$ cat config.mk
export PLATFORM = asap7
export DESIGN_NAME = rf_write_arbiter
export DESIGN_NICKNAME = d
export VERILOG_FILES = /design/src/rtl/rf_pkg.sv /design/src/rtl/rf_wr_slot.sv /design/src/rtl/rf_write_arbiter.sv
export SDC_FILE = /design/constraint.sdc
export NUM_CORES = 1
export LEC_CHECK = 0
export BUFFER_PORTS_ARGS = -buffer_cell BUFx2_ASAP7_75t_R
export CORE_UTILIZATION = 61
export CORNER = BC
export CTS_CLUSTER_SIZE = 25
export DETAILED_ROUTE_END_ITERATION = 10
export HOLD_SLACK_MARGIN = 12.0
export PLACE_DENSITY_LB_ADDON = 0.15
export SETUP_SLACK_MARGIN = 40.0
export SLEW_MARGIN = 20
export SYNTH_ARGS = -nofsm -noshare
export SYNTH_HDL_FRONTEND = slang
export SYNTH_HIERARCHICAL = 1
export SYNTH_MINIMUM_KEEP_SIZE = 0
export SYNTH_SLANG_ARGS = --single-unit
$ cat constraint.sdc
# times in ps, capacitances in fF
create_clock -name clk -period 684 [get_ports clk]
set_input_delay 136.8 -clock clk [delete_from_list [all_inputs] [get_ports clk]]
set_output_delay 136.8 -clock clk [all_outputs]
set_load 1 [all_outputs]
$ cat src/rtl/rf_pkg.sv
// rf_pkg: shared definitions for the register-file write arbiter.
//   REG_ADDR_W / REG_DATA_W : register index and data widths of the 32x32 file
//   REG_ZERO                : index of the hard-wired zero register
//   port_e                  : identifies a writeback source (ALU = A, load = B)
package rf_pkg;

  localparam int REG_ADDR_W = 5;
  localparam int REG_DATA_W = 32;
  localparam logic [REG_ADDR_W-1:0] REG_ZERO = 5'd0;

  typedef enum logic {
    PORT_A = 1'b0,
    PORT_B = 1'b1
  } port_e;

endpackage

$ cat src/rtl/rf_wr_slot.sv
// rf_wr_slot: one-entry holding buffer for a writeback source.
//   clk, rst          : clock, synchronous active-high reset
//   valid_i, ready_o  : request handshake (accepted when both high at posedge)
//   addr_i, data_i    : destination register and write data
//   grant_i           : this slot wins the write port this cycle
//   other_keep_i      : the other slot is valid and stays valid across this edge
//   other_grant_i     : the other slot wins the write port this cycle
//   valid_o, addr_o,
//   data_o            : slot contents
//   young_o           : slot was filled behind a still-pending entry in the other slot
module rf_wr_slot
  import rf_pkg::*;
#(
  parameter int ADDR_W = REG_ADDR_W,
  parameter int DATA_W = REG_DATA_W
) (
  input  logic              clk,
  input  logic              rst,
  input  logic              valid_i,
  output logic              ready_o,
  input  logic [ADDR_W-1:0] addr_i,
  input  logic [DATA_W-1:0] data_i,
  input  logic              grant_i,
  input  logic              other_keep_i,
  input  logic              other_grant_i,
  output logic              valid_o,
  output logic [ADDR_W-1:0] addr_o,
  output logic [DATA_W-1:0] data_o,
  output logic              young_o
);

  logic              valid_q, valid_d;
  logic              young_q, young_d;
  logic [ADDR_W-1:0] addr_q;
  logic [DATA_W-1:0] data_q;
  logic              fill;

  // Draining and refilling in the same cycle keeps an uncontested port at one write per cycle.
  assign ready_o = !valid_q || grant_i;

  // Writes to the zero register complete the handshake but are never stored.
  assign fill = valid_i && ready_o && (addr_i != '0);

  always_comb begin
    valid_d = valid_q;
    young_d = young_q;
    if (fill) begin
      valid_d = 1'b1;
      // Younger only if the other entry was already waiting and survives this edge;
      // two entries landing on the same edge are equal in age.
      young_d = other_keep_i;
    end else begin
      if (grant_i) valid_d = 1'b0;
      // Losing entry becomes the oldest once the other slot drains.
      if (grant_i || other_grant_i) young_d = 1'b0;
    end
  end

  always_ff @(posedge clk) begin
    if (rst) begin
      valid_q <= 1'b0;
      young_q <= 1'b0;
    end else begin
      valid_q <= valid_d;
      young_q <= young_d;
    end
  end

  always_ff @(posedge clk) begin
    if (fill) begin
      addr_q <= addr_i;
      data_q <= data_i;
    end
  end

  assign valid_o = valid_q;
  assign addr_o  = addr_q;
  assign data_o  = data_q;
  assign young_o = young_q;

endmodule

$ cat src/rtl/rf_write_arbiter.sv
// rf_write_arbiter: shares the register file's single write port between the
// ALU writeback (port A) and the load writeback (port B).
//   clk, rst                         : clock, synchronous active-high reset
//   a_valid/a_ready/a_addr/a_data    : ALU writeback request
//   b_valid/b_ready/b_addr/b_data    : load writeback request
//   RegWrite, rc, dc                 : registered write enable / index / data to the file
//   hz_addr, hz_pending              : decode read-hazard query (combinational)
//   conflict_cnt                     : saturating count of cycles with both slots full
module rf_write_arbiter
  import rf_pkg::*;
#(
  parameter int DATA_W = REG_DATA_W,
  parameter int ADDR_W = REG_ADDR_W,
  parameter int CNT_W  = 16
) (
  input  logic              clk,
  input  logic              rst,
  input  logic              a_valid,
  output logic              a_ready,
  input  logic [ADDR_W-1:0] a_addr,
  input  logic [DATA_W-1:0] a_data,
  input  logic              b_valid,
  output logic              b_ready,
  input  logic [ADDR_W-1:0] b_addr,
  input  logic [DATA_W-1:0] b_data,
  output logic              RegWrite,
  output logic [ADDR_W-1:0] rc,
  output logic [DATA_W-1:0] dc,
  input  logic [ADDR_W-1:0] hz_addr,
  output logic              hz_pending,
  output logic [CNT_W-1:0]  conflict_cnt
);

  logic              sa_valid, sb_valid;
  logic              sa_young, sb_young;
  logic [ADDR_W-1:0] sa_addr, sb_addr;
  logic [DATA_W-1:0] sa_data, sb_data;

  logic              gnt_a, gnt_b, tie;
  port_e             rr_q, rr_d;

  logic              we_q;
  logic [ADDR_W-1:0] rc_q, rc_d;
  logic [DATA_W-1:0] dc_q, dc_d;
  logic [CNT_W-1:0]  cnt_q, cnt_d;

  rf_wr_slot #(.ADDR_W(ADDR_W), .DATA_W(DATA_W)) u_slot_a (
    .clk          (clk),
    .rst          (rst),
    .valid_i      (a_valid),
    .ready_o      (a_ready),
    .addr_i       (a_addr),
    .data_i       (a_data),
    .grant_i      (gnt_a),
    .other_keep_i (sb_valid && !gnt_b),
    .other_grant_i(gnt_b),
    .valid_o      (sa_valid),
    .addr_o       (sa_addr),
    .data_o       (sa_data),
    .young_o      (sa_young)
  );

  rf_wr_slot #(.ADDR_W(ADDR_W), .DATA_W(DATA_W)) u_slot_b (
    .clk          (clk),
    .rst          (rst),
    .valid_i      (b_valid),
    .ready_o      (b_ready),
    .addr_i       (b_addr),
    .data_i       (b_data),
    .grant_i      (gnt_b),
    .other_keep_i (sa_valid && !gnt_a),
    .other_grant_i(gnt_a),
    .valid_o      (sb_valid),
    .addr_o       (sb_addr),
    .data_o       (sb_data),
    .young_o      (sb_young)
  );

  // Grant: oldest entry first; equal age resolved by the round-robin pointer.
  always_comb begin
    gnt_a = 1'b0;
    gnt_b = 1'b0;
    tie   = 1'b0;
    if (sa_valid && sb_valid) begin
      if (sa_young && !sb_young) begin
        gnt_b = 1'b1;
      end else if (sb_young && !sa_young) begin
        gnt_a = 1'b1;
      end else begin
        tie = 1'b1;
        if (rr_q == PORT_A) gnt_a = 1'b1;
        else                gnt_b = 1'b1;
      end
    end else if (sa_valid) begin
      gnt_a = 1'b1;
    end else if (sb_valid) begin
      gnt_b = 1'b1;
    end
  end

  always_comb begin
    rr_d = rr_q;
    if (tie) rr_d = (rr_q == PORT_A) ? PORT_B : PORT_A;
  end

  always_comb begin
    rc_d = rc_q;
    dc_d = dc_q;
    if (gnt_a) begin
      rc_d = sa_addr;
      dc_d = sa_data;
    end else if (gnt_b) begin
      rc_d = sb_addr;
      dc_d = sb_data;
    end
  end

  always_comb begin
    cnt_d = cnt_q;
    if (sa_valid && sb_valid && (cnt_q != {CNT_W{1'b1}})) cnt_d = cnt_q + CNT_W'(1);
  end

  // Output stage: one registered write per granted cycle; a reset edge never emits a write.
  always_ff @(posedge clk) begin
    if (rst) begin
      rr_q  <= PORT_A;
      we_q  <= 1'b0;
      rc_q  <= '0;
      dc_q  <= '0;
      cnt_q <= '0;
    end else begin
      rr_q  <= rr_d;
      we_q  <= gnt_a || gnt_b;
      rc_q  <= rc_d;
      dc_q  <= dc_d;
      cnt_q <= cnt_d;
    end
  end

  // A write is in flight while it sits in a slot or is being presented to the file.
  assign hz_pending = (hz_addr != '0) &&
                      ((sa_valid && (sa_addr == hz_addr)) ||
                       (sb_valid && (sb_addr == hz_addr)) ||
                       (we_q && (rc_q == hz_addr)));

  assign RegWrite     = we_q;
  assign rc           = rc_q;
  assign dc           = dc_q;
  assign conflict_cnt = cnt_q;

endmodule

## After elaboration in Yosys (flattened, before gate mapping)

Cells that the tools add are included.

| storage, ports and cells | value |
|---|---|
| bits in registers | 133 |
| output and inout bits | 57 |
| logic and storage cells | 76 |

| operators by class | value |
|---|---|
| $add $sub $neg | 1 |
| equal/unequal tests | 4 |
| multiplexer cells | 25 |
| reduce and logical (&&, ||, !) cells | 33 |

Operators with widths:

| cell | number |
|---|---|
| $mux W32 | 2 |
| $mux W1 | 21 |
| $add A16 B1 Y16 const B | 1 |
| $ne A16 B16 Y1 const B | 1 |
| $eq A5 B5 Y1 | 3 |
| $reduce_bool A5 Y1 | 3 |
| $logic_and A1 B1 Y1 | 14 |
| $mux W5 | 2 |
| $reduce_bool A2 Y1 | 5 |
| $logic_not A1 Y1 | 6 |
| $logic_or A1 B1 Y1 | 5 |

## Longest topological paths before layout

Gate-level depths: netlist (run 1).

| logic depth | value |
|---|---|
| depth after elaboration | 9 |
| gate-level depth with buffers | 11 |
| depth with buffers taken out | 8 |

## Hierarchy

The synthesis (run 1) kept the hierarchy.

By module, submodules not included:

| module | times used | cells each | area an instance (um2) | seq. area each (um2) |
|---|---|---|---|---|
| rf_write_arbiter | 1 | 404 | 51.059 | 16.038 |
| rf_wr_slot | 2 | 175 | 22.147 | 11.372 |

## Worst setup path before layout (run 1)

No wires, ideal clock.

| path | value |
|---|---|
| path type | input port to output port |
| from | input port hz_addr[4] |
| to | output port hz_pending |
| arrival | 215.6 ps |
| data required time | 547.2 ps |
| slack | 331.6 ps |
| cell stages on the path | 4 |
| path buffers | 0 |
| path through | XOR2x2 > AND4x1 > AO33x2 > OA21x2 |

| on the way | value |
|---|---|
| cells in the longest elaborated chain, start to end | 5 |

Ends and longest elaborated chain:

| element | RTL line | RTL |
|---|---|---|
| start, declared | rf_write_arbiter.sv:29 | `input logic [ADDR_W-1:0] hz_addr,` |
| $eq A5 B5 Y1 (on tied branches) | rf_write_arbiter.sv:142, rf_write_arbiter.sv:143 |  |
| $logic_and A1 B1 Y1 (on tied branches) | rf_write_arbiter.sv:142, rf_write_arbiter.sv:143 |  |
| $logic_or A1 B1 Y1 | rf_write_arbiter.sv:142 | `((sa_valid && (sa_addr == hz_addr)) \|\|` |
| $logic_or A1 B1 Y1 | rf_write_arbiter.sv:143 | `(sb_valid && (sb_addr == hz_addr)) \|\|` |
| $logic_and A1 B1 Y1 * | rf_write_arbiter.sv:141 | `assign hz_pending = (hz_addr != '0) &&` |
| end, declared | rf_write_arbiter.sv:30 | `output logic hz_pending,` |

Mark *: on every way between the ends. The rest lies on a longest branch, timed or not.

## Worst setup path in the final report (run 1)

| path | value |
|---|---|
| from | register u_slot_b.valid_q (netlist: u_slot_b/valid_o) |
| to | output port b_ready |

| on the way | value |
|---|---|
| cells in the longest elaborated chain, start to end | 4 |

Ends and longest elaborated chain:

| element | RTL line | RTL |
|---|---|---|
| start, declared | rf_wr_slot.sv:32 | `logic valid_q, valid_d;` |
| start signal, assigned | rf_wr_slot.sv:64 | `valid_q <= valid_d;` |
| $mux W1 | rf_write_arbiter.sv:96 | `end else if (sb_valid) begin` |
| $mux W1 | rf_write_arbiter.sv:94 | `end else if (sa_valid) begin` |
| $mux W1 * | rf_write_arbiter.sv:84 | `if (sa_valid && sb_valid) begin` |
| via gnt_b | rf_write_arbiter.sv:39 | `logic gnt_a, gnt_b, tie;` |
| $logic_or A1 B1 Y1 * | rf_wr_slot.sv:39 | `assign ready_o = !valid_q \|\| grant_i;` |
| end, declared | rf_write_arbiter.sv:23 | `output logic b_ready,` |

The timed path passes the listed nets; every way through them passes the cells marked *.

==> reports/results.tsv, run 1 <==
stage	metric	value	unit
worst_setup_path	crit_fanout	34	
logic_synthesis	synthSimpleGateAreaFrac	23.2	%
clocking	cts.sinks	133	
power_and_ir_drop	power.density	8250	mW/mm^2
finish	final_cell_mix	144 x INVx1, 139 x BUFx2, 133 x DFFHQNx1	
die	io_pins	140	
logic_synthesis	seq_area_frac_synth	40.7	%
power_and_ir_drop	sequentialPowerShare	39.5	%
clocking	numCtsBuffers	17	
power_and_ir_drop	power_frac_comb	18.4	%
power_and_ir_drop	pwr-share-clk	42.1	%
worst_setup_path	cp_cell_sequence	INVx1, INVx1, BUFx3, AO21x1, INVx1, OR2x2, BUFx2	
logic_synthesis	syn_inst	754	
sta	setup_violations	0	
finish	register_area	38.8	sq um
clocking	clkTransAtPathRegs	11	ps
clocking	cts_resized	0	
sta	period_minus_slack	468	ps
sta	slew_violations	0	
sta	tightestPinTransition	232	ps
sta	final-hold-violation-count	0	
die	chipHeight	14.5	um
route	route.m3.wl	987	um
sta	tns	0	ps
route	firstDrtPassIters	6	
sta	rsz0062_at_grt	no	
logic_synthesis	ys_ff_latch	133	
global_route	grt_max_degree	40	
logic_synthesis	yosys.area_share.adder	0.275	%
sta	relSlewSlack	27.6	%
power_and_ir_drop	p_sw_share	24.7	%
die	core_area	155	sq um
power_and_ir_drop	peakVddDrop	2420	uV
worst_setup_path	ff2ff_path_depth	8	
finish	n_fill_cell	770	
worst_setup_path	cp.required	547	ps
power_and_ir_drop	power_switching	224	uW
worst_setup_path	cp_slowest_cell	INVx1	
power_and_ir_drop	p_leak	0.0680	uW
logic_synthesis	synth_xor_area_share	2.69	%
min_path	worstHoldStart	conflict_cnt[6]	
finish	diodes	0	
run	timing.max_cap.violations	0	
worst_setup_path	cp.buffers_inverters	5	
sta	skew	3.99	ps
clocking	cts_tree	done	
worst_setup_path	crit_top_cell	INVx1	
min_path	whs_endpoint	conflict_cnt[6]	
finish	multi_input_area	45.3	sq um
global_route	grt_pass1_vias	6678	
finish	area_growth	15.3	%
die	die_x	14.5	um
die	die_area	210	sq um
placement	gp_congestion	0.548	
logic_synthesis	synth_cell_types	36	
logic_synthesis	syn_nets	837	
finish	drive_above_1_share	37.7	%
worst_setup_path	cp-end-kind	output pin	
route	wl_m2	754	um
clocking	postCtsSetupBuffers	0	
finish	final_common_cell	INVx1	
worst_setup_path	crit_family	buffers and inverters	
clocking	clockBufferDepth	2	
worst_setup_path	critPathKind	reg2out	
sta	fin_crit_sh	68.4	%
clocking	clk_latency	63	ps
route	routed_wl	2.05	mm
worst_setup_path	r2r_start	u_slot_b/valid_o	
clocking	clk_root_buffer_cell	BUFx4	
logic_synthesis	synth-compound-area-share	21.4	%
global_route	overflow	0	
route	drt_iter0_drc	202	
clocking	cts_max_level	4	
placement	port_buffers	139	
min_path	hp-class	reg2reg	
global_route	grtUsageTotal	12.1	%
die	row_count	46	
power_and_ir_drop	p_int	683	uW
sta	fmax	2140	MHz
route	wl_per_cell	2.12	um
worst_setup_path	ff2ff_setup_slack	220	ps
route	via_per_inst	7.22	
outcome	status	complete, no violations	
min_path	hold_depth	1	
logic_synthesis	synth_comb_area_leader	simple AND/OR/NAND/NOR gates	
logic_synthesis	synth.cell_area	95.4	sq um
die	initial_core_util	61.5	%
placement	dpl.hpwl	1.43	mm
logic_synthesis	postSynthAreaPerCell	0.126	sq um
route	wl_m4	228	um
worst_setup_path	timing.rr.end	u_slot_b/addr_o[1]	
worst_setup_path	cp.arrival	331	ps
clocking	hold_buffers	0	
global_route	grt_pass1_wl	3.23	mm
finish	nets	946	
route	drc_errors	0	
logic_synthesis	yosysWarnings	34	
route	drtAntennaViolNets	0	
power_and_ir_drop	power	907	uW
worst_setup_path	critical-path-max-stage-delay	63	ps
worst_setup_path	start_kind	register	
route	via_count	6987	
==> worst max path at each step <==
stage	to	slack [ps]	cells after the start	from
detailed placement	u_slot_b/addr_o[1]	230	4	b_addr[0]
finish	b_ready	216	7	u_slot_b/valid_o
CTS	b_ready	224	7	u_slot_b/valid_o
global route	b_ready	206	7	u_slot_b/valid_o
floorplan	hz_pending	332	4	hz_addr[4]
global placement	u_slot_b/addr_o[1]	231	4	b_addr[0]
==> per-stage QoR <==
stage | instance area (sq um) | worst slack (ps) | hold slack (ps) | utilization, % | cells
finish | 110 | 216 | 43.7 | 71.0 | 968
global route | 110 | 206 | 46.2 | 71.0 | 968
CTS | 110 | 224 | 43.9 | 71.0 | 968
detailed placement | 103 | 230 | 43.4 | 66.8 | 936
global placement | 103 | 231 | 42.9 | 66.8 | 936
floorplan | 95.4 | 332 | 41.1 | - | 754
==> layout make-up <==
type / instances / share of cell area, %
multi-input combinational: 425 / 41.2
sequential: 133 / 35.3
inverter: 144 / 5.73
clock inverter: 5 / 0.398
timing repair buffer: 142 / 9.45
clock buffer: 27 / 5.50
tap: 92 / 2.44
==> logic make-up after synthesis <==
logic type                 after synthesis
AOI/OAI and AO/OA                      169
xor gates and xnor gates                16
adders and majority gates                2
buffers and inverters                  196
DFF                                    133
and+or+nand+nor                        238
==> flip-flops by register name, indices dropped and copies added (netlist names) <==
| register | count |
|---|---|
| dc | 32 |
| conflict_cnt | 16 |
| u_slot_b/data_o | 32 |
| rc | 5 |
| u_slot_a/valid_o | 1 |
| RegWrite | 1 |
| u_slot_b/valid_o | 1 |
| u_slot_b/young_o | 1 |
| u_slot_a/addr_o | 5 |
| u_slot_b/addr_o | 5 |
| u_slot_a/young_o | 1 |
| u_slot_a/data_o | 32 |
| rr_q | 1 |
==> Yosys cell counts <==
| cell | instances | area (sq um) |
|---|---|---|
| BUFx6f | 12 | 1.75 |
| BUFx4f | 2 | 0.233 |
| AND2x2 | 5 | 0.437 |
| AO32x1 | 2 | 0.233 |
| OA21x2 | 26 | 2.65 |
| INVx1 | 144 | 6.30 |
| NAND3x1 | 1 | 0.160 |
| NAND3x2 | 1 | 0.292 |
| AOI21x1 | 9 | 1.05 |
| AND4x1 | 21 | 2.14 |
| MAJx2 | 2 | 0.262 |
| OR4x2 | 2 | 0.233 |
| NAND2x1 | 28 | 2.45 |
| NOR3x1 | 4 | 0.642 |
| OR4x1 | 8 | 0.816 |
| OAI21x1 | 3 | 0.350 |
| NAND2x2 | 1 | 0.146 |
| AO21x2 | 40 | 4.08 |
| OR2x2 | 36 | 3.15 |
| BUFx2 | 37 | 2.70 |
| AND3x2 | 1 | 0.102 |
| OR3x1 | 20 | 1.75 |
| AO33x2 | 1 | 0.146 |
| OR5x1 | 5 | 0.583 |
| AO21x1 | 46 | 4.02 |
| DFFHQNx1 | 133 | 38.8 |
| AO31x2 | 16 | 3.73 |
| AO221x1 | 16 | 2.33 |
| AOI211x1 | 1 | 0.175 |
| AND3x1 | 82 | 7.17 |
| XOR2x2 | 6 | 0.962 |
| OA221x2 | 5 | 1.17 |
| OA211x2 | 4 | 0.467 |
| NOR2x1 | 23 | 2.01 |
| BUFx12f | 1 | 0.262 |
| XNOR2x2 | 10 | 1.60 |
==> power groups by stage <==
stage	combinational [uW]	sequential, uW	clock (uW)
6_report	167	358	382
5_1_grt	174	359	393
4_1_cts	166	358	382
3_5_place_dp	165	366	0
3_3_place_gp	163	366	0
2_1_floorplan	136	364	0
==> metal layers <==
metal  track usage, %  vias up  part of all wire [%]
M6                  0        0                     0
M1                  -     2721                     -
M2               26.0     3664                    37
M4               4.32       93                    11
M3               24.3      509                    48
M7                  0        -                     0
M5               4.27        0                   3.9
Power figures use the tool's default switching activity.
==> inputs of run 2 (changes only) <==
- CORE_UTILIZATION: 61 -> 51
- clock period: 684 -> 403 ps (I/O delays scaled with it)
==> reports/results.tsv, run 2 (synthesized netlist as in run 1, its figures left out) <==
stage	metric	value	unit
outcome	status	complete, no violations	
sta	final-hold-violation-count	0	
clocking	clk_root_buffer_cell	BUFx4	
global_route	grt_pass1_vias	6624	
power_and_ir_drop	power_frac_comb	18.7	%
worst_setup_path	worstSetupEndpoint	b_ready	
finish	area_growth	16.1	%
worst_setup_path	crit_path_start	u_slot_a/young_o	
route	routed_wl	2.05	mm
worst_setup_path	cp-end-kind	output pin	
global_route	grt_max_degree	39	
global_route	grtUsageTotal	10.2	%
finish	final_cell_mix	144 x INVx1, 139 x BUFx2, 133 x DFFHQNx1	
worst_setup_path	crit_fanout	19	
worst_setup_path	crit_top_cell	INVx1	
worst_setup_path	critPathKind	reg2out	
die	chipHeight	15.7	um
power_and_ir_drop	p_sw_share	24.8	%
route	drc_errors	0	
sta	hold-worst-slack	34.9	ps
global_route	grt_pass1_wl	3.22	mm
worst_setup_path	critical-path-max-stage-delay	39	ps
sta	tightestPinTransition	152	ps
die	row_count	50	
sta	skew	3.74	ps
placement	dpl.hpwl	1.47	mm
sta	tns	0	ps
power_and_ir_drop	power.density	13700	mW/mm^2
route	via_per_inst	7.05	
power_and_ir_drop	sequentialPowerShare	40.1	%
sta	period_minus_slack	341	ps
worst_setup_path	r2r_start	u_slot_a/young_o	
power_and_ir_drop	power_switching	376	uW
route	drtAntennaViolNets	0	
worst_setup_path	cp_slowest_cell	DFFHQNx1	
run	timing.max_cap.violations	0	
clocking	clkTransAtPathRegs	12	ps
sta	relSlewSlack	52.4	%
die	io_pins	140	
finish	final_common_cell	INVx1	
finish	nets	954	
worst_setup_path	cp_cell_sequence	INVx1, INVx1, MAJx2, AO21x1, INVx1, OR2x2, BUFx2	
sta	fin_crit_sh	84.6	%
die	initial_core_util	51.9	%
clocking	hold_buffers	0	
worst_setup_path	start_kind	register	
clocking	cts.sinks	133	
power_and_ir_drop	p_int	1140	uW
sta	slew_violations	0	
clocking	cts_tree	done	
sta	rsz0062_at_grt	no	
min_path	hp-class	in2reg	
die	die_area	246	sq um
clocking	cts_max_level	4	
worst_setup_path	cp.required	322	ps
clocking	postCtsSetupBuffers	0	
finish	drive_above_1_share	38.2	%
die	die_x	15.7	um
sta	setup_violations	0	
clocking	clockBufferDepth	2	
clocking	clk_latency	61	ps
worst_setup_path	timing.rr.end	u_slot_b/data_o[16]	
die	core_area	184	sq um
power_and_ir_drop	peakVddDrop	4030	uV
finish	diodes	0	
route	drt_iter0_drc	198	
placement	port_buffers	139	
sta	fmax	2930	MHz
route	via_count	6938	
power_and_ir_drop	p_leak	0.0684	uW
placement	pre_cts_slack	98.3	ps
route	wl_per_cell	2.08	um
global_route	overflow	0	
worst_setup_path	ff2ff_setup_slack	101	ps
clocking	numCtsBuffers	17	
worst_setup_path	ff2ff_path_depth	9	
route	firstDrtPassIters	3	
worst_setup_path	cp.arrival	260	ps
power_and_ir_drop	pwr-share-clk	41.2	%
clocking	cts_resized	0	
placement	gp_congestion	0.563	
sta	setup_slack	62.0	ps
==> run 2: changes by cell type in the layout (fill, tap and decap cells not counted), sizes merged <==
cell / before / now
BUF: 169 / 176
INV: 149 / 150
==> run 2: power by group through the flow <==
| stage | Clock (uW) | Sequential [uW] | Combinational, uW |
|---|---|---|---|
| 4_1_cts | 628 | 607 | 284 |
| 3_3_place_gp | 0 | 621 | 280 |
| 3_5_place_dp | 0 | 621 | 282 |
| 5_1_grt | 645 | 609 | 296 |
| 2_1_floorplan | 0 | 618 | 231 |
| 6_report | 624 | 607 | 283 |
==> run 2: how the worst min path moves through the flow <==
stage                               to  depth (start not counted)  slack, ps             from
global placement       conflict_cnt[6]                          1         43  conflict_cnt[6]
CTS                 u_slot_a/addr_o[0]                          2         33        a_addr[0]
finish              u_slot_a/addr_o[2]                          2         35        a_addr[2]
detailed placement     conflict_cnt[6]                          1         44  conflict_cnt[6]
floorplan              conflict_cnt[6]                          1         41  conflict_cnt[6]
global route        u_slot_a/addr_o[2]                          2         31        a_addr[2]
==> run 2: stage by stage <==
stage               cell area (sq um)  instances  power, uW  utilization (%)
floorplan                        95.4        754        849                -
global placement                  104        952        901             56.8
CTS                               111        984       1520             60.2
global route                      111        984       1550             60.2
detailed placement                104        952        903             56.8
finish                            111        984       1510             60.2
==> run 2: layout make-up <==
cell class	instances	area, sq um
Timing Repair Buffer	150	11.1
Clock buffer	26	5.73
Inverter	144	6.30
Sequential cell	133	38.8
Tap cell	100	2.92
Clock inverter	6	0.510
Multi-Input combinational cell	425	45.3
Fill cell	988	73.0
==> run 2: routing by layer <==
layer | vias up | share of wire, % | wire, um | GRT usage (%)
M1 | 2737 | - | - | -
M2 | 3701 | 39 | 800 | 22.7
M3 | 410 | 47 | 972 | 20.3
M4 | 90 | 9.2 | 188 | 3.45
M5 | 0 | 4.2 | 87 | 3.53
M6 | 0 | 0 | 0 | 0
M7 | - | 0 | 0 | 0
==> run 2: critical path: cells and delay by family (launching register included) <==
kind	cells	cell delay [ps]
AOI/OAI and AO/OA	1	35
adders and majority gates	1	38
DFF	1	39
buffers and inverters	4	61
and+or+nand+nor	1	24
==> inputs of run 3 (changes only) <==
- ABC_AREA: not set -> 1
- clock period: 403 -> 310 ps (I/O delays scaled with it)
==> reports/results.tsv, run 3 <==
stage	metric	value	unit
route	drtAntennaViolNets	0	
sta	rsz0062_at_grt	yes	
finish	drive_above_1_share	31.6	%
global_route	overflow	0	
finish	area_growth	22.9	%
placement	pre_cts_slack	34.5	ps
route	wl_per_cell	1.66	um
clocking	cts.sinks	133	
worst_setup_path	start_kind	register	
sta	tightestPinTransition	111	ps
logic_synthesis	seq_area_frac_synth	40.2	%
route	firstDrtPassIters	3	
logic_synthesis	postSynthAreaPerCell	0.121	sq um
sta	setup_violations	0	
logic_synthesis	synth_common_cells	226 x INVx1, 133 x DFFHQNx1, 115 x NAND2x1	
worst_setup_path	crit_fanout	2	
placement	dpl.hpwl	1.35	mm
die	initial_core_util	52.1	%
worst_setup_path	cp_cell_sequence	INVx2, INVx2, MAJx2, OR2x2, AND2x4, BUFx16f, INVx5, NAND2x2, BUFx3	
finish	final_common_cell	INVx1	
min_path	hp-class	in2reg	
sta	period_minus_slack	274	ps
clocking	numCtsBuffers	17	
logic_synthesis	async_flop_share	0	%
sta	tns	0	ps
die	io_pins	140	
power_and_ir_drop	power	1910	uW
route	via_per_inst	5.93	
global_route	grt_pass1_wl	3.01	mm
worst_setup_path	cp.required	248	ps
worst_setup_path	worstSetupEndpoint	b_ready	
finish	final_cell_mix	220 x INVx1, 203 x BUFx2, 133 x DFFHQNx1	
worst_setup_path	critPathKind	reg2out	
sta	relSlewSlack	65.2	%
clocking	clk_root_buffer_cell	BUFx4	
worst_setup_path	critical-path-max-stage-delay	40	ps
finish	n_fill_cell	999	
die	chipHeight	15.7	um
finish	nets	1091	
global_route	grt_pass1_vias	6676	
sta	slew_violations	0	
logic_synthesis	ys.flop_type	DFFHQNx1	
placement	port_buffers	139	
route	drt_iter0_drc	83	
die	die_area	248	sq um
sta	skew	4.53	ps
worst_setup_path	ff2ff_path_depth	12	
route	drc_errors	0	
global_route	grtUsageTotal	9.44	%
worst_setup_path	cp.arrival	212	ps
sta	fmax	3650	MHz
worst_setup_path	r2r_start	u_slot_b/young_o	
sta	final-hold-violation-count	0	
power_and_ir_drop	p_leak	0.0695	uW
power_and_ir_drop	power.density	16100	mW/mm^2
logic_synthesis	syn_inst	796	
outcome	status	complete, no violations	
power_and_ir_drop	peakVddDrop	5110	uV
route	via_count	6626	
die	core_area	185	sq um
worst_setup_path	crit_path_start	u_slot_b/young_o	
logic_synthesis	yosysMostFrequentCell	INVx1	
sta	setup_slack	35.9	ps
die	row_count	50	
sta	fin_crit_sh	88.4	%
logic_synthesis	synth_top_area_cell	DFFHQNx1	
worst_setup_path	cp_slowest_cell	DFFHQNx1	
logic_synthesis	yosysWarnings	34	
worst_setup_path	crit_top_cell	INVx2	
logic_synthesis	syn_nets	879	
placement	gp_congestion	0.570	
clocking	clk_latency	62	ps
clocking	cts_tree	done	
logic_synthesis	synth_area_leaders	DFFHQNx1 40%, OAI21x1 11%, NAND2x1 10%, INVx1 10%, AOI21x1 4.5%	
run	timing.max_cap.violations	0	
finish	diodes	0	
clocking	clockBufferDepth	2	
clocking	cts_max_level	4	
worst_setup_path	cp-end-kind	output pin	
clocking	clkTransAtPathRegs	10	ps
global_route	grt_max_degree	39	
logic_synthesis	synth.cell_area	96.4	sq um
worst_setup_path	ff2ff_setup_slack	52	ps
route	routed_wl	1.85	mm
logic_synthesis	yosys.area.top_type_share	40.2	%
worst_setup_path	timing.rr.end	u_slot_a/data_o[21]	
logic_synthesis	synth_cell_types	34	
logic_synthesis	ys_ff_latch	133	
die	die_x	15.7	um
run 3: worst max-delay path: cells and delay by family, from the launching register on:
kind / cells / cell delay, ps
buffers and inverters: 5 / 48
DFF: 1 / 40
and+or+nand+nor: 3 / 39
adders and majority gates: 1 / 21
run 3: cells by family (layout without fill, tap and decap cells):
group / Yosys count / after routing / synth area share [%]
DFF: 133 / 133 / 40.2
buffers and inverters: 262 / 483 / 13.9
adders and majority gates: 1 / 1 / 0.136
and+or+nand+nor: 193 / 193 / 18.6
AOI/OAI and AO/OA: 184 / 184 / 23.3
xor gates and xnor gates: 23 / 23 / 3.83
run 3: repair_timing:
action,4_1_cts,5_1_grt
resized for setup,17,3
setup endpoints to repair,13,2
setup buffers,10,4
hold endpoints to repair,40,22
gates cloned,2,0
pin swaps,4,5
hold buffers,40,22
run 3: power by group:
group / switching [uW] / internal [uW] / total [uW] / leakage (uW)
Combinational: 286 / 202 / 488 / 0.0444
Clock: 247 / 364 / 611 / 0.00398
Sequential: 31.1 / 778 / 809 / 0.0211
Total: 564 / 1340 / 1910 / 0.0695
run 3: worst min-delay path by stage:
stage / from / endpoint / cells after the start
after global placement: dc[26] / dc[26] / 1
after global routing: a_data[26] / u_slot_a/data_o[26] / 3
final: b_addr[2] / u_slot_b/addr_o[2] / 3
after floorplan: dc[14] / dc[14] / 1
after detailed placement: dc[5] / dc[5] / 1
after CTS: b_data[27] / u_slot_b/data_o[27] / 3
run 3: routing by layer:
layer  vias up  global-route usage, %  wire length [um]
M1        2807                      -                 -
M2        3454                   20.6               745
M3         284                   18.9               896
M4          81                   3.83               148
M5           0                   2.67                63
M6           0                      0                 0
M7           -                      0                 0
run 3: area by class of cell:
class | count | area [sq um] | share of cell area (%)
flip-flops and latches | 133 | 38.8 | 32.7
repair buffers | 226 | 17.6 | 14.9
well taps | 100 | 2.92 | 2.46
multi-input cells | 401 | 44.4 | 37.5
clock buffers | 24 | 4.13 | 3.48
inverters | 229 | 10.3 | 8.70
clock inverters | 4 | 0.292 | 0.246
run 3: per-stage QoR:
step	utilization, %	cell area (sq um)	std cells	hold slack (ps)
after floorplan	-	96.4	796	35.0
after global placement	58.0	107	1011	36.0
after detailed placement	58.0	107	1011	35.9
after CTS	62.9	116	1091	12.0
after global routing	64.0	118	1117	12.8
final	64.0	118	1117	15.0
